File: src/rtl/fft_spi_in_pkg.sv
// Shared constants for the FFT SPI link: frame geometry and the receiver state encodings.
package fft_spi_in_pkg;

    localparam int FFT_N   = 16;
    localparam int FFT_MSB = 8;

    localparam logic [1:0] IN_IDLE  = 2'd0;
    localparam logic [1:0] IN_SHIFT = 2'd1;
    localparam logic [1:0] IN_GAP   = 2'd2;

    typedef enum logic [1:0] {
        ST_IDLE  = IN_IDLE,
        ST_SHIFT = IN_SHIFT,
        ST_GAP   = IN_GAP
    } in_state_e;

endpackage

File: src/rtl/fft_spi_in_if.sv
// SPI pins plus the parallel frame output of the FFT input receiver.
interface fft_spi_in_if
    import fft_spi_in_pkg::*;
#(
    parameter int N   = FFT_N,
    parameter int MSB = FFT_MSB
);

    logic                     sclk;
    logic                     mosi;
    logic                     cs;
    logic [2*N*MSB-1:0]       data_bus;
    logic                     frame_valid;
    logic                     frame_err;
    logic [$clog2(2*N)-1:0]   word_idx;

    modport slave (
        input  sclk,
        input  mosi,
        input  cs,
        output data_bus,
        output frame_valid,
        output frame_err,
        output word_idx
    );

    modport master (
        output sclk,
        output mosi,
        output cs,
        input  data_bus,
        input  frame_valid,
        input  frame_err,
        input  word_idx
    );

endinterface

File: src/rtl/fft_spi_in_spi_sync_edge.sv
// Two-flop synchroniser for an asynchronous pin followed by a delayed copy for edge detection.
module spi_sync_edge #(
    parameter logic RST_VAL = 1'b0
) (
    input  logic clk,
    input  logic rst_n,
    input  logic din,
    output logic sync,
    output logic rise,
    output logic fall
);

    // [0] first sync stage, [1] synchronised level, [2] delayed copy for edge detect
    logic [2:0] pipe_q, pipe_d;

    always_comb begin
        pipe_d = {pipe_q[1:0], din};
    end

    always_ff @(posedge clk or negedge rst_n) begin
        if (!rst_n) begin
            pipe_q <= {3{RST_VAL}};
        end else begin
            pipe_q <= pipe_d;
        end
    end

    assign sync = pipe_q[1];
    assign rise = pipe_q[1] & ~pipe_q[2];
    assign fall = ~pipe_q[1] & pipe_q[2];

endmodule

File: src/rtl/fft_spi_in.sv
// SPI slave that assembles 2*N MSB-bit words (one per byte transfer) into a frame and
// publishes the whole frame atomically with a one-cycle valid pulse.
module fft_spi_in
    import fft_spi_in_pkg::*;
#(
    parameter int N       = FFT_N,
    parameter int MSB     = FFT_MSB,
    parameter int TIMEOUT = 1024
) (
    input  logic         clk,
    input  logic         rst_n,
    fft_spi_in_if.slave  spi
);

    localparam int WORDS = 2 * N;
    localparam int BUS_W = WORDS * MSB;
    localparam int IDX_W = $clog2(WORDS);
    localparam int BIT_W = $clog2(MSB);
    localparam int TMO_W = $clog2(TIMEOUT);

    localparam logic [IDX_W-1:0] LAST_IDX = IDX_W'(WORDS - 1);
    localparam logic [BIT_W-1:0] LAST_BIT = BIT_W'(MSB - 1);
    localparam logic [TMO_W-1:0] TMO_LAST = TMO_W'(TIMEOUT - 1);

    logic sclk_s, sclk_rise, sclk_fall;
    logic cs_s, cs_rise, cs_fall;
    logic mosi_s;
    logic unused_sync;

    logic [1:0]       mosi_sync_q, mosi_sync_d;
    in_state_e        state_q, state_d;
    logic [MSB-1:0]   shift_q, shift_d;
    logic [BIT_W-1:0] bit_cnt_q, bit_cnt_d;
    logic [IDX_W-1:0] word_idx_q, word_idx_d;
    logic [TMO_W-1:0] tmo_q, tmo_d;
    logic [BUS_W-1:0] shadow_q, shadow_d;
    logic [BUS_W-1:0] data_bus_q, data_bus_d;
    logic             frame_done_q, frame_done_d;
    logic             frame_valid_q, frame_valid_d;
    logic             frame_err_q, frame_err_d;
    logic [MSB-1:0]   new_word;

    spi_sync_edge #(.RST_VAL(1'b0)) u_sclk_sync (
        .clk  (clk),
        .rst_n(rst_n),
        .din  (spi.sclk),
        .sync (sclk_s),
        .rise (sclk_rise),
        .fall (sclk_fall)
    );

    spi_sync_edge #(.RST_VAL(1'b1)) u_cs_sync (
        .clk  (clk),
        .rst_n(rst_n),
        .din  (spi.cs),
        .sync (cs_s),
        .rise (cs_rise),
        .fall (cs_fall)
    );

    // mosi is aligned with the synchronised sclk level, so no edge stage is needed
    always_comb begin
        mosi_sync_d = {mosi_sync_q[0], spi.mosi};
    end

    assign mosi_s      = mosi_sync_q[1];
    assign new_word    = {shift_q[MSB-2:0], mosi_s};
    assign unused_sync = ^{sclk_s, sclk_fall, cs_s};

    always_comb begin
        state_d       = state_q;
        shift_d       = shift_q;
        bit_cnt_d     = bit_cnt_q;
        word_idx_d    = word_idx_q;
        tmo_d         = tmo_q;
        shadow_d      = shadow_q;
        data_bus_d    = data_bus_q;
        frame_done_d  = 1'b0;
        frame_valid_d = frame_done_q;
        frame_err_d   = 1'b0;

        if (frame_done_q) begin
            data_bus_d = shadow_q;
        end

        // Bits are taken before any cs rise in the same cycle so a final edge still completes
        if (state_q == ST_SHIFT && sclk_rise) begin
            if (bit_cnt_q == LAST_BIT) begin
                shadow_d[word_idx_q*MSB +: MSB] = new_word;
                bit_cnt_d = '0;
                if (word_idx_q == LAST_IDX) begin
                    word_idx_d   = '0;
                    frame_done_d = 1'b1;
                end else begin
                    word_idx_d = word_idx_q + 1'b1;
                end
            end else begin
                shift_d   = new_word;
                bit_cnt_d = bit_cnt_q + 1'b1;
            end
        end

        if (cs_fall) begin
            tmo_d = '0;
        end else if (state_q == ST_GAP && tmo_q != TMO_LAST) begin
            tmo_d = tmo_q + 1'b1;
        end

        case (state_q)
            ST_IDLE: begin
                if (cs_fall) begin
                    state_d = ST_SHIFT;
                end
            end
            ST_SHIFT: begin
                if (cs_rise) begin
                    if (bit_cnt_d != '0) begin
                        bit_cnt_d   = '0;
                        frame_err_d = 1'b1;
                    end
                    state_d = (word_idx_d == '0) ? ST_IDLE : ST_GAP;
                end
            end
            ST_GAP: begin
                if (cs_fall) begin
                    state_d = ST_SHIFT;
                end else if (tmo_q == TMO_LAST) begin
                    state_d     = ST_IDLE;
                    word_idx_d  = '0;
                    frame_err_d = 1'b1;
                end
            end
            default: begin
                state_d = ST_IDLE;
            end
        endcase
    end

    always_ff @(posedge clk or negedge rst_n) begin
        if (!rst_n) begin
            mosi_sync_q   <= '0;
            state_q       <= ST_IDLE;
            shift_q       <= '0;
            bit_cnt_q     <= '0;
            word_idx_q    <= '0;
            tmo_q         <= '0;
            shadow_q      <= '0;
            data_bus_q    <= '0;
            frame_done_q  <= 1'b0;
            frame_valid_q <= 1'b0;
            frame_err_q   <= 1'b0;
        end else begin
            mosi_sync_q   <= mosi_sync_d;
            state_q       <= state_d;
            shift_q       <= shift_d;
            bit_cnt_q     <= bit_cnt_d;
            word_idx_q    <= word_idx_d;
            tmo_q         <= tmo_d;
            shadow_q      <= shadow_d;
            data_bus_q    <= data_bus_d;
            frame_done_q  <= frame_done_d;
            frame_valid_q <= frame_valid_d;
            frame_err_q   <= frame_err_d;
        end
    end

    assign spi.data_bus    = data_bus_q;
    assign spi.frame_valid = frame_valid_q;
    assign spi.frame_err   = frame_err_q;
    assign spi.word_idx    = word_idx_q;

endmodule
File: src/flat_wrapper.sv
// flat-port wrapper written by rule: the top's interface ports become plain ports
module fft_spi_in_flat import fft_spi_in_pkg::*;
#(
    parameter int N       = FFT_N,
    parameter int MSB     = FFT_MSB,
    parameter int TIMEOUT = 1024
)
  (clk, rst_n, spi_sclk, spi_mosi, spi_cs, spi_data_bus, spi_frame_valid, spi_frame_err, spi_word_idx);
  fft_spi_in_if #(.N(N), .MSB(MSB)) spi_i ();
  input  logic clk;
  input  logic rst_n;
  input wire logic [$bits(spi_i.sclk)-1:0] spi_sclk;
  input wire logic [$bits(spi_i.mosi)-1:0] spi_mosi;
  input wire logic [$bits(spi_i.cs)-1:0] spi_cs;
  output wire logic [$bits(spi_i.data_bus)-1:0] spi_data_bus;
  output wire logic [$bits(spi_i.frame_valid)-1:0] spi_frame_valid;
  output wire logic [$bits(spi_i.frame_err)-1:0] spi_frame_err;
  output wire logic [$bits(spi_i.word_idx)-1:0] spi_word_idx;
  assign spi_i.sclk = spi_sclk;
  assign spi_i.mosi = spi_mosi;
  assign spi_i.cs = spi_cs;
  assign spi_data_bus = spi_i.data_bus;
  assign spi_frame_valid = spi_i.frame_valid;
  assign spi_frame_err = spi_i.frame_err;
  assign spi_word_idx = spi_i.word_idx;
  fft_spi_in #(.N(N), .MSB(MSB), .TIMEOUT(TIMEOUT)) u_core (.clk(clk), .rst_n(rst_n), .spi(spi_i));
endmodule
File: config.mk
export PLATFORM = asap7
export DESIGN_NAME = fft_spi_in_flat
export DESIGN_NICKNAME = d
export VERILOG_FILES = /design/src/rtl/fft_spi_in_pkg.sv /design/src/rtl/fft_spi_in_if.sv /design/src/rtl/fft_spi_in_spi_sync_edge.sv /design/src/rtl/fft_spi_in.sv /design/src/flat_wrapper.sv
export SDC_FILE = /design/constraint.sdc
export NUM_CORES = 1
export LEC_CHECK = 0
export BUFFER_PORTS_ARGS = -buffer_cell BUFx2_ASAP7_75t_R
export CORE_MARGIN = 2
export CORE_UTILIZATION = 54
export CORNER = TC
export DETAILED_ROUTE_END_ITERATION = 12
export PLACE_DENSITY_LB_ADDON = 0.08
export SLEW_MARGIN = 5
export SYNTH_ARGS = -nofsm -noshare
export SYNTH_HDL_FRONTEND = slang
export SYNTH_SLANG_ARGS = --single-unit
File: constraint.sdc
# times in ps, capacitances in fF
create_clock -name clk -period 340 [get_ports clk]
set_clock_uncertainty 10 [all_clocks]
set_input_delay 17 -clock clk [delete_from_list [all_inputs] [get_ports clk]]
set_output_delay 17 -clock clk [all_outputs]
set_load 2 [all_outputs]
Yosys cells after proc, flatten, opt, wreduce, memory -nomap -nowiden. Index checks and enable logic that the tools add are counted. Widths: inputs -> output; s select.

Add/subtract/negate cells: 4. Equal/unequal tests: 9. Shifts and indexed selects: 2. Muxes and demuxes: 28. Bitwise operators: 7. Reductions and logical operators: 9.

Operators with widths (count): $bwmux 256 (1); $shift 8x34->256 const A (1); $shiftx 8x34->256 (1); $neg 8->34 (1); $mux 5 (6); $mux 10 (2); $mux 3 (5); $add 10x1->10 const B (1); $eq 10x10->1 const B (1); $mux 2 (5); $ne 10x10->1 const B (1); $mux 1 (7); $pmux 2 s3 (1); $add 5x1->5 const B (1); $eq 5x5->1 const B (1); $logic_not 5->1 (1); $ne 2x1->1 const B (2); $not 1->1 (4); $reduce_and 2->1 (2); $add 3x1->3 const B (1); $and 1x1->1 (3); $eq 3x3->1 const B (1); $ne 3x2->1 const B (1); $reduce_and 3->1 (1); other kinds (7) (8).

Register bits after elaboration: 550. Input bits: 5. Output and inout bits: 263. Word-level logic and storage cells: 72.

Logic depth before layout (Yosys ltp).
Depth in word-level cells: 8. Mapped depth: 9. Gate-level depth less buffers: 6.

Hierarchy. Synthesis repeated with hierarchy kept, for this count alone.

Cell total of the unflattened synthesis: 2279. Area, all modules: 363.990 µm².

Modules (own cells, without submodules): fft_spi_in (times used 1, cells each 2263, area an instance 360.899 µm², sequential area each 206.220 µm²); spi_sync_edge (times used 2, cells each 8, area an instance 1.545 µm², sequential area each 1.137 µm²).

Worst setup path after synthesis. No wires, ideal clock.

Kind: reg2reg. Start point: register u_core.word_idx_q[1] (netlist: u_core.spi.word_idx[1]). End point: register u_core.shadow_q[62]. Library setup time: 18.8 ps. Arrival: 313.1 ps. Data required time: 311.2 ps. Path slack: -1.9 ps. Stages on the path, launching flop included: 8. Buffers on the path: 2. Clock period less this slack: 341.9 ps. Cells stage by stage: DFFASRHQNx1 AND4x1 XNOR2x2 OR4x2 BUFx2 BUFx3 NAND2x1 OA21x2.

Word-level cells in the longest chain between the ends: 3. Elaborated cells between the ends (all ways): 4. Those cells by class: add/sub (1); shift (2); mux (1).

RTL lines: start, declared (line fft_spi_in.sv:34) `logic [IDX_W-1:0] word_idx_q, word_idx_d;`; start signal, assigned (line fft_spi_in.sv:157) `word_idx_q <= word_idx_d;`; $neg 8->34 (*) (line fft_spi_in.sv:89) `shadow_d[word_idx_q*MSB +: MSB] = new_word;`; $shiftx 8x34->256 or $shift 8x34->256 (tied branches) (line fft_spi_in.sv:89); $bwmux 256 (*) (line fft_spi_in.sv:89); end signal, assigned (line fft_spi_in.sv:159) `shadow_q <= shadow_d;`; end, declared (line fft_spi_in.sv:36) `logic [BUS_W-1:0] shadow_q, shadow_d;`.

Every way passes the cells marked *; elsewhere a longest branch is shown, timed or not. A chain may end at the register's enable or synchronous reset.

Final worst setup path.
Start point: register u_core.word_idx_q[1] (netlist: u_core.spi.word_idx[1]). End point: register u_core.shadow_q[37].

The elaborated chain is that of the path after synthesis.

==> impl_metrics.json <==
{
  "status": "completed",
  "r2r_end": "u_core.shadow_q[37]",
  "io_pins": 268,
  "coreArea_um2": 638.6,
  "p_per_area_nw_per_um2": 6600,
  "ir_worst_vdd_mv": 4.057,
  "dp_hpwl_um": 5839,
  "switchingPower_mw": 0.8932,
  "routed_via_density": 6.951,
  "rr_worst_depth": 6,
  "start_kind": "flop",
  "whs_path_depth": 7,
  "p_leak_nw": 343.4,
  "syn_inst": 2229,
  "clkTransAtPathRegs_ps": 19,
  "rsz0062_at_grt": "true",
  "reg2reg_slack_ps": 4,
  "ys_seq_area_share_pct": 59.31,
  "final_cells": 3327,
  "synth_area_leaders": "DFFASRHQNx1 59%, OA21x2 11%, NAND2x1 10%",
  "final_core_util_pct": 65.23,
  "finalWorstSetupSlack_ps": 4.476,
  "drive_gt1_share_pct": 30.38,
  "drcViolationCount": 0,
  "clock-root-buffer": "BUFx8",
  "holdPathEnd": "u_core.u_sclk_sync.pipe_q[0]",
  "hold_class": "in2reg",
  "grt_max_degree": 74,
  "port_buffers": 267,
  "routedWlPerCell_um": 2.429,
  "switching_share_pct": 32.49,
  "netlist_area_um2": 351.6,
  "die_h_um": 29.52,
  "hold_viol_final": 0,
  "syn_to_final_growth_pct": 18.50,
  "combPwrFrac_pct": 11.0,
  "cts_buffer_depth": 3,
  "grt_pass1_wl_um": 12060,
  "route.vias.total": 23130,
  "slew_viol_final": 0,
  "cts_tree": "built",
  "drt_iter0_drc": 699,
  "yosysMostFrequentCell": "DFFASRHQNx1",
  "cts_max_level": 1,
  "netlist_top_cells_count": "550 x DFFASRHQNx1, 419 x NAND2x1, 396 x OA21x2",
  "post-place-ws_ps": 5.212,
  "hold_start": "spi_sclk",
  "diodes": 0,
  "initial_core_util_pct": 55.05,
  "placed_cell_area_um2": 402.1,
  "die_area_um2": 871.1,
  "yosys.area.top_type": "DFFASRHQNx1",
  "internal_power_mw": 1.856,
  "r2r-start": "u_core.spi.word_idx[1]",
  "p_total_mw": 2.750,
  "fin_area_um2": 416.6,
  "worstSetupPathType": "reg2reg",
  "ys_ff_latch": 550,
  "cts_buffers": 29,
  "grt_pass1_vias": 20150,
  "clk_latency_ps": 101,
  "dr.pass1.iters": 4,
  "final.setup.tns_ps": 0,
  "cts_sinks": 550,
  "slew_headroom_pct": 48.25,
  "worst_slew_pin_slew_ps": 165.6,
  "p_seq_share_pct": 39.9,
  "fp-row-count": 93,
  "layout.nets": 3080,
  "drt-total-wl_um": 8082,
  "hold_slack_ps": 7.833,
  "ys_warn_count": 1,
  "maxCapViolCount": 0,
  "cp_max_fo": 16,
  "grtUsageTotal_pct": 10.84,
  "fin_crit_ps": 335.5,
  "synthFlopType": "DFFASRHQNx1",
  "die_x_um": 29.52,
  "grt-ovfl-total": 0,
  "yosys.area.top_type_share_pct": 59.31,
  "end_kind": "flop",
  "routabilityCongestion": 0.5947,
  "finalSetupViolCount": 0,
  "ys_async_sr_fraction_pct": 100.0,
  "ant_nets": 0,
  "required_ps": 406,
  "postSynthAreaPerCell_um2": 0.1577,
  "synth_cell_type_count": 35,
  "post-place-cells": 3247,
  "fin_crit_sh_pct": 98.68,
  "worst_ep_arrival_time_ps": 401,
  "clock_power_share_pct": 49.1,
  "max_freq_mhz": 2980
}
==> metal layers <==
layer	part of all wire, %	wire, µm	vias to the layer above	track usage, %
M1	-	-	8141	-
M2	35	2815	13130	25.84
M3	49	3993	1635	22.24
M4	13	1024	223	3.167
M5	3.1	249	0	1.926
M6	0	0	0	0
M7	0	0	-	0
==> critical path, cell delays in order (launching register included) <==
cell         delay [ps]
DFFASRHQNx1          79
AND4x2               46
XNOR2x2              45
OR5x1                54
BUFx6f               26
NAND2x1              17
OA21x2               23
==> registers in the layout, summed over array words and instances (netlist names) <==
register / cells
u_core.state_q: 2
u_core.spi.data_bus: 256
u_core.frame_done_q: 1
u_core.mosi_sync_q: 2
u_core.spi.word_idx: 5
u_core.bit_cnt_q: 3
u_core.shadow_q: 256
u_core.spi.frame_err: 1
u_core.tmo_q: 10
u_core.u_cs_sync.pipe_q: 3
u_core.spi.frame_valid: 1
u_core.u_sclk_sync.pipe_q: 3
u_core.shift_q: 7
==> power by group through the flow <==
stage / clock network, mW / registers, mW / logic, mW
floorplan: 0 / 1.13 / 0.175
global route: 1.41 / 1.10 / 0.319
global placement: 0 / 1.13 / 0.290
CTS: 1.36 / 1.10 / 0.297
finish: 1.35 / 1.10 / 0.302
detailed placement: 0 / 1.13 / 0.291
==> what timing repair did <==
item / 4_1_cts / 5_1_grt
hold buffers: 25 / 1
setup endpoints to repair: 3 / 37
setup buffers: 0 / 4
hold endpoints to repair: 527 / 1
pin swaps: 0 / 3
==> layout by cell type, fill, tap and decap left out, types with 48 or more instances in the layout <==
cell type    synthesis  routed
OR3x1               48      48
INVx1              297     296
DFFASRHQNx1        550     550
NAND2x1            419     419
BUFx3               32      81
TIEHIx1              1     550
BUFx2              102     294
AND2x2              54      54
NOR2x1              72      72
AO21x1              58      58
OA21x2             396     396
==> cells by family (layout without fill, tap and decap cells) <==
group                  Yosys count  in the layout  share of synthesized area [%]
AND/OR/NAND/NOR                689            689                          17.44
buffers and inverters          443            759                          7.046
AO/OA/AOI/OAI                  539            539                          15.88
flip-flops                     550            550                          59.31
other                            1            550                        0.01244
XOR/XNOR                         7              7                         0.3193
==> worst max-delay path by stage <==
stage,to,slack [ps],from
global route,u_core.shadow_q[174],-3,u_core.u_sclk_sync.pipe_q[1]
floorplan,u_core.shadow_q[145],0.3,u_core.state_q[0]
detailed placement,u_core.shadow_q[85],5,u_core.bit_cnt_q[1]
finish,u_core.shadow_q[37],4,u_core.spi.word_idx[1]
CTS,u_core.shadow_q[151],1,u_core.u_sclk_sync.pipe_q[1]
global placement,u_core.shadow_q[87],12,u_core.bit_cnt_q[1]
==> cell type report <==
type / instances / area [µm²]
tap: 233 / 6.794
multi-input combinational: 1235 / 118.3
inverter: 300 / 13.24
sequential: 550 / 208.5
timing repair buffer: 409 / 33.84
tie: 550 / 24.06
fill: 3397 / 222.1
clock buffer: 44 / 11.39
clock inverter: 6 / 0.4811
Note: power is estimated with default switching activity, not from simulation.
